Note: the PDK is modified. The flow below ran on IHP SG13G2 with a modified .lib file, in which the cells' delays, pin capacitances and power were randomly rescaled. The results are therefore not those of the original IHP SG13G2. The other PDK files (.lef, .gds, wire RC) are unchanged.

===== src/rtl/wd_service_sequencer.sv =====
// Watchdog service sequencer: closed/open window timing, service pulse generation,
// fault tracking with saturating consecutive-fault count and sticky lockout.
module wd_service_sequencer #(
    parameter int T_CLOSED = 100,
    parameter int T_OPEN   = 50,
    parameter int T_PULSE  = 4,
    parameter int MAX_FAIL = 3
) (
    input  logic       CLK,
    input  logic       RST_N,
    input  logic       EN,
    input  logic       KICK,
    input  logic       SWSTAT,
    input  logic       WDFAIL,
    input  logic [1:0] FLSTAT,
    output logic       WDSRVC,
    output logic       FWOVR,
    output logic [2:0] STATE,
    output logic [2:0] FAULT_CODE,
    output logic [3:0] FAILCNT,
    output logic       LOCKOUT,
    output logic       KICK_REJ
);

    localparam int T_MAX_CO = (T_CLOSED > T_OPEN) ? T_CLOSED : T_OPEN;
    localparam int T_MAX    = (T_MAX_CO > T_PULSE + 2) ? T_MAX_CO : T_PULSE + 2;
    localparam int TW       = $clog2(T_MAX) + 1;

    localparam logic [TW-1:0] CLOSED_LAST = TW'(T_CLOSED - 1);
    localparam logic [TW-1:0] OPEN_LAST   = TW'(T_OPEN - 1);
    localparam logic [TW-1:0] PULSE_END   = TW'(T_PULSE);
    localparam logic [TW-1:0] SAMPLE_AT   = TW'(T_PULSE + 2);
    localparam logic [3:0]    FAIL_LIMIT  = 4'(MAX_FAIL);

    typedef enum logic [2:0] {
        S_IDLE    = 3'd0,
        S_CLOSED  = 3'd1,
        S_OPEN    = 3'd2,
        S_SERVICE = 3'd3,
        S_FAULT   = 3'd4,
        S_LOCK    = 3'd5
    } state_e;

    state_e        state_q, state_d;
    logic [TW-1:0] timer_q, timer_d;
    logic          wdsrvc_q, wdsrvc_d;
    logic          fwovr_q, fwovr_d;
    logic          kick_rej_q, kick_rej_d;
    logic          lockout_q, lockout_d;
    logic [2:0]    fault_code_q, fault_code_d;
    logic [3:0]    failcnt_q, failcnt_d;
    logic          stop_q, stop_d;
    logic          fault_entry;

    // Detector flag and its code travel through the same two-stage synchroniser.
    logic       wdfail_meta_q, wdfail_sync_q;
    logic [1:0] flstat_meta_q, flstat_sync_q;

    always_comb begin
        // NOTE: every combinational output gets a default first so no path infers a latch.
        state_d      = state_q;
        fault_code_d = fault_code_q;
        failcnt_d    = failcnt_q;
        stop_d       = stop_q;
        fwovr_d      = 1'b0;
        kick_rej_d   = 1'b0;
        fault_entry  = 1'b0;

        case (state_q)
            S_IDLE: begin
                if (EN) state_d = S_CLOSED;
            end
            S_CLOSED: begin
                if (!EN) begin
                    state_d = S_IDLE;
                end else if (KICK) begin
                    state_d      = S_FAULT;
                    fault_code_d = 3'b001;
                    fault_entry  = 1'b1;
                end else if (timer_q == CLOSED_LAST) begin
                    state_d = S_OPEN;
                end
            end
            S_OPEN: begin
                if (!EN) begin
                    state_d = S_IDLE;
                end else if (KICK && SWSTAT) begin
                    state_d = S_SERVICE;
                    stop_d  = 1'b0;
                end else begin
                    kick_rej_d = KICK;
                    if (timer_q == OPEN_LAST) begin
                        state_d      = S_FAULT;
                        fault_code_d = 3'b010;
                        fwovr_d      = 1'b1;
                        fault_entry  = 1'b1;
                    end
                end
            end
            S_SERVICE: begin
                // A disable during the pulse is remembered and honoured after the sample.
                if (!EN) stop_d = 1'b1;
                if (timer_q == SAMPLE_AT) begin
                    if (wdfail_sync_q) begin
                        state_d      = S_FAULT;
                        fault_code_d = {1'b1, flstat_sync_q};
                        fault_entry  = 1'b1;
                    end else begin
                        failcnt_d = 4'd0;
                        state_d   = (stop_q || !EN) ? S_IDLE : S_CLOSED;
                    end
                end
            end
            S_FAULT: begin
                if (failcnt_q == FAIL_LIMIT) state_d = S_LOCK;
                else if (EN)                 state_d = S_CLOSED;
                else                         state_d = S_IDLE;
            end
            S_LOCK: begin
                state_d = S_LOCK;
            end
            default: begin
                state_d = S_IDLE;
            end
        endcase

        if (fault_entry && (failcnt_q != FAIL_LIMIT)) failcnt_d = failcnt_q + 4'd1;

        // The timer restarts on every state change and only runs in the timed states.
        if ((state_d != state_q) || !(state_q inside {S_CLOSED, S_OPEN, S_SERVICE}))
            timer_d = '0;
        else
            timer_d = timer_q + 1'b1;

        wdsrvc_d  = (state_d == S_SERVICE) && (timer_d < PULSE_END);
        lockout_d = lockout_q || (state_d == S_LOCK);
    end

    // NOTE: sequential state uses non-blocking assignments so all flops update from pre-edge values.
    always_ff @(posedge CLK or negedge RST_N) begin
        if (!RST_N) begin
            state_q       <= S_IDLE;
            timer_q       <= '0;
            wdsrvc_q      <= 1'b0;
            fwovr_q       <= 1'b0;
            kick_rej_q    <= 1'b0;
            lockout_q     <= 1'b0;
            fault_code_q  <= 3'b000;
            failcnt_q     <= 4'd0;
            stop_q        <= 1'b0;
            wdfail_meta_q <= 1'b0;
            wdfail_sync_q <= 1'b0;
            flstat_meta_q <= 2'b00;
            flstat_sync_q <= 2'b00;
        end else begin
            state_q       <= state_d;
            timer_q       <= timer_d;
            wdsrvc_q      <= wdsrvc_d;
            fwovr_q       <= fwovr_d;
            kick_rej_q    <= kick_rej_d;
            lockout_q     <= lockout_d;
            fault_code_q  <= fault_code_d;
            failcnt_q     <= failcnt_d;
            stop_q        <= stop_d;
            wdfail_meta_q <= WDFAIL;
            wdfail_sync_q <= wdfail_meta_q;
            flstat_meta_q <= FLSTAT;
            flstat_sync_q <= flstat_meta_q;
        end
    end

    assign STATE      = state_q;
    assign WDSRVC     = wdsrvc_q;
    assign FWOVR      = fwovr_q;
    assign KICK_REJ   = kick_rej_q;
    assign LOCKOUT    = lockout_q;
    assign FAULT_CODE = fault_code_q;
    assign FAILCNT    = failcnt_q;

endmodule


===== config.mk =====
export PLATFORM = ihp-sg13g2
export DESIGN_NAME = wd_service_sequencer
export DESIGN_NICKNAME = d
export VERILOG_FILES = /design/src/rtl/wd_service_sequencer.sv
export SDC_FILE = /design/constraint.sdc
export NUM_CORES = 1
export LEC_CHECK = 0
export BUFFER_PORTS_ARGS = -buffer_cell sg13g2_buf_2
export CORE_MARGIN = 22
export CORE_UTILIZATION = 55
export DETAILED_ROUTE_END_ITERATION = 7
export HOLD_SLACK_MARGIN = 0.03
export LIB_FILES = /design/modified/sg13g2_stdcell_typ_1p20V_25C.lib
export MAX_ROUTING_LAYER = Metal4
export PLACE_DENSITY = 0.88
export SLEW_MARGIN = 20
export SYNTH_ARGS = -nofsm -noshare
export SYNTH_HDL_FRONTEND = slang
export SYNTH_SLANG_ARGS = --single-unit
export TNS_END_PERCENT = 5

===== constraint.sdc =====
create_clock -name CLK -period 1.9 [get_ports CLK]
set_clock_uncertainty 0.05 [all_clocks]
set_input_delay 0.095 -clock CLK [delete_from_list [all_inputs] [get_ports CLK]]
set_output_delay 0.095 -clock CLK [all_outputs]
set_load 0.03 [all_outputs]

===== ihp-sg13g2_excerpts/config.mk =====
# Some lines of ihp-sg13g2/config.mk
# A value set with ?= is a default, which the design's own settings replace.
export DONT_USE_CELLS += \
sg13g2_lgcp_1 \
sg13g2_sighold \
sg13g2_slgcp_1 \
sg13g2_dfrbp_2
export CORE_MARGIN ?= 17.5
export PLACE_DENSITY ?= 0.65
export MIN_ROUTING_LAYER    ?= Metal2
export MAX_ROUTING_LAYER    ?= Metal5

===== ihp-sg13g2_excerpts/tech.lef =====
# Some lines of ihp-sg13g2/lef/sg13g2_tech.lef
LAYER Metal2
  TYPE ROUTING ;
  DIRECTION VERTICAL ;
  PITCH 0.48 ;
  WIDTH 0.20 ;
END Metal2
LAYER Metal3
  TYPE ROUTING ;
  DIRECTION HORIZONTAL ;
  PITCH 0.42 ;
  WIDTH 0.20 ;
END Metal3
LAYER Metal4
  TYPE ROUTING ;
  DIRECTION VERTICAL ;
  PITCH 0.48 ;
  WIDTH 0.20 ;
END Metal4
LAYER Metal5
  TYPE ROUTING ;
  DIRECTION HORIZONTAL ;
  PITCH 0.42 ;
  WIDTH 0.20 ;
END Metal5
# Some lines of ihp-sg13g2/lef/sg13g2_stdcell.lef
SITE CoreSite
  CLASS CORE ;
  SIZE 0.48 BY 3.78 ;
END CoreSite

===== ihp-sg13g2_excerpts/setRC.tcl =====
# Some lines of ihp-sg13g2/setRC.tcl
# kohm/um and pF/um, for estimates until the routed wires are extracted.
set_layer_rc -layer Metal2 -resistance 2.53519E-03 -capacitance 1.69121E-04
set_layer_rc -layer Metal3 -resistance 1.54329E-03 -capacitance 1.82832E-04
set_layer_rc -layer Metal4 -resistance 6.31424E-04 -capacitance 1.66454E-04
set_layer_rc -layer Metal5 -resistance 6.84051E-04 -capacitance 8.57431E-05
set_wire_rc -signal -resistance 2.07259E-03 -capacitance 1.73072E-04
set_wire_rc -clock -resistance 2.48603E-03 -capacitance 1.44812E-04

===== ihp-sg13g2_excerpts/modified/cells.lib =====
/* modified .lib (not the original values) */
/* An excerpt, not the whole library; the values are the modified ones that the flow read. Cells:
   for some kinds of gate, the type with the most total area after synthesis. Some cells of the
   worst setup path after layout are included. Some of that path's arcs have their delay table, with
   only the index points near the path's slews and loads. Of an arc's conditions, only those that
   set its delay on the path are kept. The other tables are samples, cut to their first index
   points. Everything else is left out. */
/* /design/modified/sg13g2_stdcell_typ_1p20V_25C.lib (modified) */
library (sg13g2_stdcell_typ_1p20V_25C) {
  delay_model : table_lookup;
  capacitive_load_unit (1,pf);
  leakage_power_unit : "1pW";
  time_unit : "1ns";
  voltage_unit : "1V";
  nom_voltage : 1.2;
  power_lut_template (POWER_7x7ds1) {
    variable_1 : input_transition_time;
    variable_2 : total_output_net_capacitance;
  }
  lu_table_template (TIMING_DELAY_7x7ds1) {
    variable_1 : input_net_transition;
    variable_2 : total_output_net_capacitance;
  }
  power_lut_template (passive_POWER_7x1ds1) {
    variable_1 : input_transition_time;
  }
  cell (sg13g2_a21oi_1) {
    area : 9.072;
    cell_leakage_power : 174.005;
    pin (Y) {
      direction : "output";
      function : "!((A1*A2)+B1)";
      internal_power () {
        related_pin : "B1";
        rise_power (POWER_7x7ds1) {
          index_1 ("0.0186, 0.0966");
          index_2 ("0.001, 0.0234");
          values ( \
            "0.00196225, 0.00235377", \
            "0.00191024, 0.00213601" \
          );
        }
      }
    }
    pin (A1) {
      direction : "input";
      capacitance : 0.00271253;
      rise_capacitance : 0.00268733;
      fall_capacitance : 0.00273773;
    }
    pin (A2) {
      direction : "input";
      capacitance : 0.00274454;
      rise_capacitance : 0.00278624;
      fall_capacitance : 0.00270284;
    }
    pin (B1) {
      direction : "input";
      capacitance : 0.00259046;
      rise_capacitance : 0.00265392;
      fall_capacitance : 0.00252701;
    }
  }
  cell (sg13g2_a221oi_1) {
    area : 14.5152;
    pin (Y) {
      direction : "output";
      function : "!((A1*A2)+(B1*B2)+C1)";
      timing () {
        related_pin : "A2";
        timing_sense : negative_unate;
        timing_type : combinational;
        when : "(A1 * B1 * !B2 * !C1)";
        cell_rise (TIMING_DELAY_7x7ds1) {
          index_1 ("0.0186, 0.0966");
          index_2 ("0.001, 0.0234, 0.039");
          values ( \
            "0.0984554, 0.264172, 0.378072", \
            "0.123577, 0.290336, 0.404409" \
          );
        }
      }
    }
    pin (A1) {
      direction : "input";
      capacitance : 0.0026699;
      rise_capacitance : 0.00264712;
      fall_capacitance : 0.00269266;
    }
    pin (A2) {
      direction : "input";
      capacitance : 0.00270222;
      rise_capacitance : 0.00274568;
      fall_capacitance : 0.00265877;
    }
    pin (B1) {
      direction : "input";
      capacitance : 0.00263208;
      rise_capacitance : 0.00262459;
      fall_capacitance : 0.00263956;
    }
    pin (B2) {
      direction : "input";
      capacitance : 0.00271853;
      rise_capacitance : 0.00277672;
      fall_capacitance : 0.00266035;
    }
    pin (C1) {
      direction : "input";
      capacitance : 0.00257031;
      rise_capacitance : 0.00264003;
      fall_capacitance : 0.00250059;
    }
  }
  cell (sg13g2_and2_1) {
    area : 9.072;
    cell_leakage_power : 143.114;
    pin (X) {
      direction : "output";
      function : "(A*B)";
      timing () {
        related_pin : "A";
        timing_sense : positive_unate;
        timing_type : combinational;
        cell_rise (TIMING_DELAY_7x7ds1) {
          index_1 ("0.0186, 0.0966, 0.174");
          index_2 ("0.001, 0.0234");
          values ( \
            "0.0570158, 0.116171", \
            "0.084699, 0.144691", \
            "0.102865, 0.163568" \
          );
        }
      }
    }
    pin (A) {
      direction : "input";
      capacitance : 0.00254256;
      rise_capacitance : 0.00254437;
      fall_capacitance : 0.00254074;
    }
    pin (B) {
      direction : "input";
      capacitance : 0.00253612;
      rise_capacitance : 0.0025895;
      fall_capacitance : 0.00248274;
    }
  }
  cell (sg13g2_buf_1) {
    area : 7.2576;
    pin (X) {
      direction : "output";
      function : "A";
      timing () {
        related_pin : "A";
        timing_sense : positive_unate;
        timing_type : combinational;
        cell_fall (TIMING_DELAY_7x7ds1) {
          index_1 ("0.0186, 0.0966");
          index_2 ("0.0234, 0.039");
          values ( \
            "0.0787604, 0.104225", \
            "0.103759, 0.129272" \
          );
        }
      }
    }
    pin (A) {
      direction : "input";
      capacitance : 0.00296504;
      rise_capacitance : 0.00300348;
      fall_capacitance : 0.00292661;
    }
  }
  cell (sg13g2_buf_2) {
    area : 9.072;
    cell_leakage_power : 203.33;
    pin (X) {
      direction : "output";
      function : "A";
    }
    pin (A) {
      direction : "input";
      capacitance : 0.00343123;
      rise_capacitance : 0.00348853;
      fall_capacitance : 0.00337393;
    }
  }
  cell (sg13g2_dfrbpq_1) {
    area : 48.9888;
    cell_leakage_power : 449.254;
    pin (Q) {
      direction : "output";
      function : "IQ";
      timing () {
        related_pin : "CLK";
        timing_sense : non_unate;
        timing_type : rising_edge;
        cell_fall (TIMING_DELAY_7x7ds1) {
          index_1 ("0.0186, 0.0966, 0.174");
          index_2 ("0.001, 0.0234");
          values ( \
            "0.134228, 0.181933", \
            "0.166948, 0.214762", \
            "0.188944, 0.236733" \
          );
        }
      }
    }
    pin (CLK) {
      direction : "input";
      capacitance : 0.00301895;
      rise_capacitance : 0.00323659;
      fall_capacitance : 0.00276504;
      internal_power () {
        rise_power (passive_POWER_7x1ds1) {
          index_1 ("0.0186, 0.0966");
          values ( \
            "0.0100526, 0.00970106" \
          );
        }
      }
    }
    pin (D) {
      direction : "input";
      capacitance : 0.00154739;
      rise_capacitance : 0.00153639;
      fall_capacitance : 0.00155839;
    }
    pin (RESET_B) {
      direction : "input";
      capacitance : 0.00554446;
      rise_capacitance : 0.00555528;
      fall_capacitance : 0.00553543;
    }
    ff (IQ,IQN) {
      clear : "RESET_B'";
      clocked_on : "CLK";
      next_state : "D";
    }
  }
  cell (sg13g2_inv_1) {
    area : 5.4432;
    cell_leakage_power : 90.7246;
    pin (Y) {
      direction : "output";
      function : "!(A)";
      timing () {
        related_pin : "A";
        timing_sense : negative_unate;
        timing_type : combinational;
        cell_rise (TIMING_DELAY_7x7ds1) {
          index_1 ("0.0186, 0.0966");
          index_2 ("0.001, 0.0234");
          values ( \
            "0.0158348, 0.0653706", \
            "0.0306717, 0.0980818" \
          );
        }
      }
    }
    pin (A) {
      direction : "input";
      capacitance : 0.00289612;
      rise_capacitance : 0.00294839;
      fall_capacitance : 0.00284387;
    }
  }
  cell (sg13g2_mux2_1) {
    area : 18.144;
    cell_leakage_power : 421.24;
    pin (X) {
      direction : "output";
      function : "(!S*A0)+(S*A1)";
      timing () {
        related_pin : "A0";
        timing_sense : positive_unate;
        timing_type : combinational;
        cell_rise (TIMING_DELAY_7x7ds1) {
          index_1 ("0.0186, 0.0966");
          index_2 ("0.001, 0.0234");
          values ( \
            "0.0567666, 0.107509", \
            "0.0822841, 0.133266" \
          );
        }
      }
    }
    pin (A0) {
      direction : "input";
      capacitance : 0.00316983;
      rise_capacitance : 0.00321823;
      fall_capacitance : 0.00312141;
    }
    pin (A1) {
      direction : "input";
      capacitance : 0.00328846;
      rise_capacitance : 0.00333667;
      fall_capacitance : 0.00324024;
    }
    pin (S) {
      direction : "input";
      capacitance : 0.00575735;
      rise_capacitance : 0.00581011;
      fall_capacitance : 0.00570459;
    }
  }
  cell (sg13g2_nand2b_1) {
    area : 9.072;
    cell_leakage_power : 232.799;
    pin (Y) {
      direction : "output";
      function : "!(!A_N*B)";
      timing () {
        related_pin : "A_N";
        timing_sense : positive_unate;
        timing_type : combinational;
        cell_rise (TIMING_DELAY_7x7ds1) {
          index_1 ("0.174, 0.3294, 0.6408, 1.263");
          index_2 ("0.001, 0.0234");
          values ( \
            "0.0990218, 0.161004", \
            "0.126585, 0.190651", \
            "0.163828, 0.233659", \
            "0.214749, 0.29612" \
          );
        }
      }
    }
    pin (A_N) {
      direction : "input";
      capacitance : 0.00286999;
      rise_capacitance : 0.00290829;
      fall_capacitance : 0.00283169;
    }
    pin (B) {
      direction : "input";
      capacitance : 0.00387247;
      rise_capacitance : 0.00402395;
      fall_capacitance : 0.00372101;
    }
  }
  cell (sg13g2_nor3_1) {
    area : 9.072;
    cell_leakage_power : 80.8215;
    pin (Y) {
      direction : "output";
      function : "!(A+B+C)";
      internal_power () {
        related_pin : "C";
        rise_power (POWER_7x7ds1) {
          index_1 ("0.0186, 0.0966");
          index_2 ("0.001, 0.0234");
          values ( \
            "0.00283761, 0.00314975", \
            "0.00270866, 0.00294482" \
          );
        }
      }
    }
    pin (A) {
      direction : "input";
      capacitance : 0.0027701;
      rise_capacitance : 0.00273252;
      fall_capacitance : 0.00280767;
    }
    pin (B) {
      direction : "input";
      capacitance : 0.00278048;
      rise_capacitance : 0.00277164;
      fall_capacitance : 0.00278933;
    }
    pin (C) {
      direction : "input";
      capacitance : 0.00266686;
      rise_capacitance : 0.00273809;
      fall_capacitance : 0.00259563;
    }
  }
  cell (sg13g2_nor4_1) {
    area : 10.8864;
    pin (Y) {
      direction : "output";
      function : "!(A+B+C+D)";
      timing () {
        related_pin : "B";
        timing_sense : negative_unate;
        timing_type : combinational;
        cell_fall (TIMING_DELAY_7x7ds1) {
          index_1 ("0.0186, 0.0966, 0.174, 0.3294");
          index_2 ("0.001, 0.0234");
          values ( \
            "0.022357, 0.0616593", \
            "0.0465184, 0.0967705", \
            "0.0609746, 0.124116", \
            "0.0807954, 0.165918" \
          );
        }
      }
    }
    pin (A) {
      direction : "input";
      capacitance : 0.00274781;
      rise_capacitance : 0.00271621;
      fall_capacitance : 0.0027794;
    }
    pin (B) {
      direction : "input";
      capacitance : 0.00276276;
      rise_capacitance : 0.00275436;
      fall_capacitance : 0.00277115;
    }
    pin (C) {
      direction : "input";
      capacitance : 0.00273454;
      rise_capacitance : 0.00274728;
      fall_capacitance : 0.0027218;
    }
    pin (D) {
      direction : "input";
      capacitance : 0.00260598;
      rise_capacitance : 0.0026905;
      fall_capacitance : 0.00252147;
    }
  }
  cell (sg13g2_o21ai_1) {
    area : 9.072;
    cell_leakage_power : 226.686;
    pin (Y) {
      direction : "output";
      function : "!((A1+A2)*B1)";
      timing () {
        related_pin : "B1";
        timing_sense : negative_unate;
        timing_type : combinational;
        when : "(!A1 * A2)";
        cell_rise (TIMING_DELAY_7x7ds1) {
          index_1 ("0.0186, 0.0966, 0.174");
          index_2 ("0.001, 0.0234");
          values ( \
            "0.0201827, 0.0799745", \
            "0.0384938, 0.113387", \
            "0.0481345, 0.141257" \
          );
        }
      }
    }
    pin (A1) {
      direction : "input";
      capacitance : 0.00354013;
      rise_capacitance : 0.00363739;
      fall_capacitance : 0.00344287;
    }
    pin (A2) {
      direction : "input";
      capacitance : 0.00350763;
      rise_capacitance : 0.00370392;
      fall_capacitance : 0.00331134;
    }
    pin (B1) {
      direction : "input";
      capacitance : 0.00337011;
      rise_capacitance : 0.0034646;
      fall_capacitance : 0.00327562;
    }
  }
  cell (sg13g2_or2_1) {
    area : 9.072;
    cell_leakage_power : 96.5118;
    pin (X) {
      direction : "output";
      function : "(A+B)";
      timing () {
        related_pin : "A";
        timing_sense : positive_unate;
        timing_type : combinational;
        cell_rise (TIMING_DELAY_7x7ds1) {
          index_1 ("0.0186, 0.0966");
          index_2 ("0.001, 0.0234, 0.039");
          values ( \
            "0.0428387, 0.0929792, 0.125988", \
            "0.0710831, 0.121621, 0.154671" \
          );
        }
      }
    }
    pin (A) {
      direction : "input";
      capacitance : 0.00274031;
      rise_capacitance : 0.00272982;
      fall_capacitance : 0.00275079;
    }
    pin (B) {
      direction : "input";
      capacitance : 0.0025498;
      rise_capacitance : 0.00260735;
      fall_capacitance : 0.00249225;
    }
  }
  cell (sg13g2_xnor2_1) {
    area : 14.5152;
    cell_leakage_power : 227.877;
    pin (Y) {
      direction : "output";
      function : "!(A^B)";
      timing () {
        related_pin : "A";
        timing_sense : non_unate;
        timing_type : combinational;
        cell_rise (TIMING_DELAY_7x7ds1) {
          index_1 ("0.0186, 0.0966");
          index_2 ("0.001, 0.0234, 0.039");
          values ( \
            "0.0652753, 0.223698, 0.331616", \
            "0.0983254, 0.2623, 0.370655" \
          );
        }
      }
    }
    pin (A) {
      direction : "input";
      capacitance : 0.0069148;
      rise_capacitance : 0.00695563;
      fall_capacitance : 0.00687398;
    }
    pin (B) {
      direction : "input";
      capacitance : 0.00625862;
      rise_capacitance : 0.00628482;
      fall_capacitance : 0.00623242;
    }
  }
}

The following results are with the modified .lib, not the original.
== Cells and area after synthesis, for the excerpt's cell types ==
Instances and area
  dfrbpq_1: number 29, total area 1420.7 um^2
  nor3_1: number 15, total area 136.1 um^2
  a21oi_1: number 12, total area 108.9 um^2
  nand2b_1: number 10, total area 90.7 um^2
  o21ai_1: number 9, total area 81.6 um^2
  xnor2_1: number 4, total area 58.1 um^2
  and2_1: number 4, total area 36.3 um^2
  mux2_1: number 2, total area 36.3 um^2
  or2_1: number 4, total area 36.3 um^2
  nor4_1: number 3, total area 32.7 um^2
  inv_1: number 4, total area 21.8 um^2
  a221oi_1: number 1, total area 14.5 um^2
  buf_2: number 1, total area 9.1 um^2
  buf_1: number 1, total area 7.3 um^2
  other types (13): number 51, total area 538.8 um^2
  all cells: number 150, total area 2629.0 um^2

== Slew, load and delay along the final worst setup path ==
With extracted wires. A load is pins plus wire; the timer also models wire resistance, so a delay can differ from the table's value at that load.
Launch
  path kind: flip-flop to flip-flop
  launch clock arrival: 0.1686 ns
Arc by arc
  dfrbpq_1: timing arc CLK->Q, edges rise->fall, wire delay to the input 0.0000 ns, input transition 0.0372 ns, fanout 3, output load 0.0141 pF, arc delay 0.1699 ns, output arrival 0.3385 ns
  buf_1: timing arc A->X, edges fall->fall, wire delay to the input 0.0001 ns, input transition 0.0447 ns, fanout 8, output load 0.0375 pF, arc delay 0.1098 ns, output arrival 0.4483 ns
  nand2b_1: timing arc B->Y, edges fall->rise, wire delay to the input 0.0005 ns, input transition 0.0885 ns, fanout 5, output load 0.0241 pF, arc delay 0.1220 ns, output arrival 0.5708 ns
  nor4_1: timing arc B->Y, edges rise->fall, wire delay to the input 0.0002 ns, input transition 0.1064 ns, fanout 2, output load 0.0078 pF, arc delay 0.0642 ns, output arrival 0.6352 ns
  a221oi_1: timing arc A2->Y, edges fall->rise, wire delay to the input 0.0001 ns, input transition 0.0487 ns, fanout 7, output load 0.0340 pF, arc delay 0.3514 ns, output arrival 0.9867 ns
  nand2b_1: timing arc A_N->Y, edges rise->rise, wire delay to the input 0.0006 ns, input transition 0.3928 ns, fanout 2, output load 0.0118 pF, arc delay 0.1657 ns, output arrival 1.1529 ns
  nand3b_1: timing arc B->Y, edges rise->fall, wire delay to the input 0.0001 ns, input transition 0.0622 ns, fanout 1, output load 0.0070 pF, arc delay 0.1002 ns, output arrival 1.2533 ns
  o21ai_1: timing arc B1->Y, edges fall->rise, wire delay to the input 0.0001 ns, input transition 0.0788 ns, fanout 1, output load 0.0062 pF, arc delay 0.0510 ns, output arrival 1.3043 ns
End of the path
  arrival: 1.3044 ns
  required time: 1.9049 ns
  slack: 0.6005 ns

The following results are with the modified .lib, not the original.
==> impl_metrics.json <==
{
  "die_y_um": 113.1,
  "h-tree-depth": 3,
  "end_kind": "flip-flop",
  "drtIter0Drc": 120,
  "grt_pass1_wl_um": 7804,
  "worstSetupPathType": "flip-flop to flip-flop",
  "outcome": "completed",
  "yosysTopAreaCell": "dfrbpq_1",
  "ir_worst_vdd_mv": 4.615,
  "hpwl_um": 3629,
  "cts_buffers": 9,
  "tap_cells": 0,
  "ctsRootBufferMaster": "buf_2",
  "maxCapViolCount": 0,
  "drive_above_1_share_pct": 16.67,
  "timing.rr.start": "STATE[1]",
  "clk_pin_slew_ps": 50,
  "grt-ovfl-total": 0,
  "reg2reg_to": "FAILCNT[2]",
  "crit_path_start_kind": "flip-flop",
  "clk_latency_ps": 180,
  "hold_path.class": "input port to async pin",
  "post_cts.repair.setup_buffers": 0,
  "totalWireLength_um": 4759,
  "dr_total_vias": 1245,
  "power.density_nw_per_um2": 452.5,
  "yosysMostFrequentCell": "dfrbpq_1",
  "synth_fp_nets": 158,
  "fin_crit_ps": 1300,
  "fin_setup_tns_ps": 0,
  "diodes": 0,
  "syn_to_final_growth_pct": 15.32,
  "cts_tree": "done",
  "ys_seq_elements": 29,
  "wl_per_cell_um": 24.79,
  "syn_area_um2": 2629,
  "cellLeakagePower_nw": 111.0,
  "grt_max_degree": 9,
  "setup_viol": 0,
  "max_freq_mhz": 769.5,
  "io_pins": 22,
  "hold_violations": 0,
  "synth-main-ff-cell": "dfrbpq_1",
  "finalNetCount": 199,
  "drv_fanout": 0,
  "die_w_um": 113.1,
  "core_area_um2": 4670,
  "fin_cells": 192,
  "cp_max_fo": 8,
  "start_util_pct": 56.29,
  "totalPowerFinal_w": 0.001372,
  "ff2ff_setup_slack_ps": 600,
  "portBuffers": 21,
  "synth_cells": 150,
  "period_share_pct": 68.40,
  "via_per_inst": 6.484,
  "reg2reg_depth": 7,
  "syn_avg_cell_area_um2": 17.53,
  "required_ps": 1900,
  "cts_sinks": 29,
  "arrival_ps": 1300,
  "slew_violations": 0,
  "synth.distinct_cells": 27,
  "relSlewSlack_pct": 84.34,
  "die-area_um2": 12800,
  "netlist.area_leader.share_pct": 54.04,
  "place_inst": 175,
  "gp_congestion": 0.5991,
  "worst_slew_pin_slew_ps": 392.8,
  "track_usage_pct": 7.851,
  "final_core_util_pct": 64.92,
  "cts_max_path_buffers": 2,
  "synth_area_leaders": "dfrbpq_1 54%, nor3_1 5.2%, a21oi_1 4.1%, nand2b_1 3.5%, nand3b_1 3.4%",
  "antenna_found_initial": 0,
  "postRouteAntennaNets": 0,
  "grt_pass1_vias": 1283,
  "rsz0062_at_grt": "false",
  "first_pass_iters": 4,
  "postCtsResizedCells": 0,
  "drc": 0,
  "synth_commonest_cells": "29 x dfrbpq_1, 15 x nor3_1, 12 x a21oi_1",
  "cts_hold_buf": 5,
  "ys_seq_area_share_pct": 54.04,
  "synth_warnings": 1,
  "rows": 18
}
cell usage in the layout, fill, tap and decap left out:
master         instances
a21o_1                 2
a21oi_1               12
a221oi_1               1
a22oi_1                1
and2_1                 4
and3_1                 2
buf_1                  9
buf_2                 30
dfrbpq_1              29
dlygate4sd3_1          5
inv_1                  4
mux2_1                 2
nand2_1               11
nand2b_1              10
nand3_1                3
nand3b_1               7
nand4_1                2
nor2_1                 8
nor2b_1                5
nor3_1                15
nor4_1                 3
nor4_2                 2
o21ai_1                9
or2_1                  4
or3_1                  2
or4_1                  2
xnor2_1                4
xor2_1                 4
worst max-delay path, cell delays in order (launching register included):
cell and delay (ps):
dfrbpq_1 170, buf_1 110, nand2b_1 120, nor4_1 60, a221oi_1 350, nand2b_1 170, nand3b_1 100, o21ai_1 50
per-layer routing:
layer	vias up	wire length, um	global-route usage (%)
Metal5	-	0	-
Metal4	0	170	0.2703
Metal3	39	1988	8.185
Metal2	569	2601	14.98
Metal1	637	-	-
through the flow:
stage          instance area (um2)  worst slack, ps  hold slack, ps
3_3_place_gp                  2847            681.5           110.6
4_1_cts                       3032            637.9           43.13
3_5_place_dp                  2847            655.2           111.9
5_1_grt                       3032            526.0           30.91
6_report                      3032            600.5           45.09
2_1_floorplan                 2629            788.0           73.04
flip-flops by register name (all words and copies together) (netlist names):
signal,flops
LOCKOUT,1
flstat_meta_q,2
timer_q,8
STATE,3
FWOVR,1
flstat_sync_q,2
wdfail_sync_q,1
wdfail_meta_q,1
FAILCNT,4
KICK_REJ,1
WDSRVC,1
FAULT_CODE,3
stop_q,1
power by group:
group / switching (W) / internal (W)
clock: 0.000151 / 0.0000633
sequential: 0.0000554 / 0.000811
combinational: 0.000195 / 0.0000963
total: 0.000401 / 0.000971
cell families after synthesis:
logic type | count (synthesis) | share of synthesized area (%)
buf+inv | 6 | 1.449
compound gates | 25 | 9.177
mux | 2 | 1.380
xor+xnor | 8 | 4.417
flops | 29 | 54.04
simple gates | 80 | 29.54
area by class of cell:
cell class | instances | area, um2
multi-input combinational | 115 | 1170
fill | 238 | 1638
timing repair buffer | 32 | 315.7
sequential | 29 | 1421
clock buffer | 12 | 103.4
inverter | 4 | 21.77
how the worst max path moves through the flow:
stage	start	endpoint	cells after the start
after floorplan	STATE[1]	FAILCNT[3]	7
after global placement	STATE[1]	FAILCNT[3]	7
after detailed placement	STATE[1]	FAILCNT[2]	7
after CTS	STATE[1]	FAILCNT[2]	7
after global routing	STATE[1]	FAILCNT[3]	7
final	STATE[1]	FAILCNT[2]	7
Power figures use the tool's default switching activity.
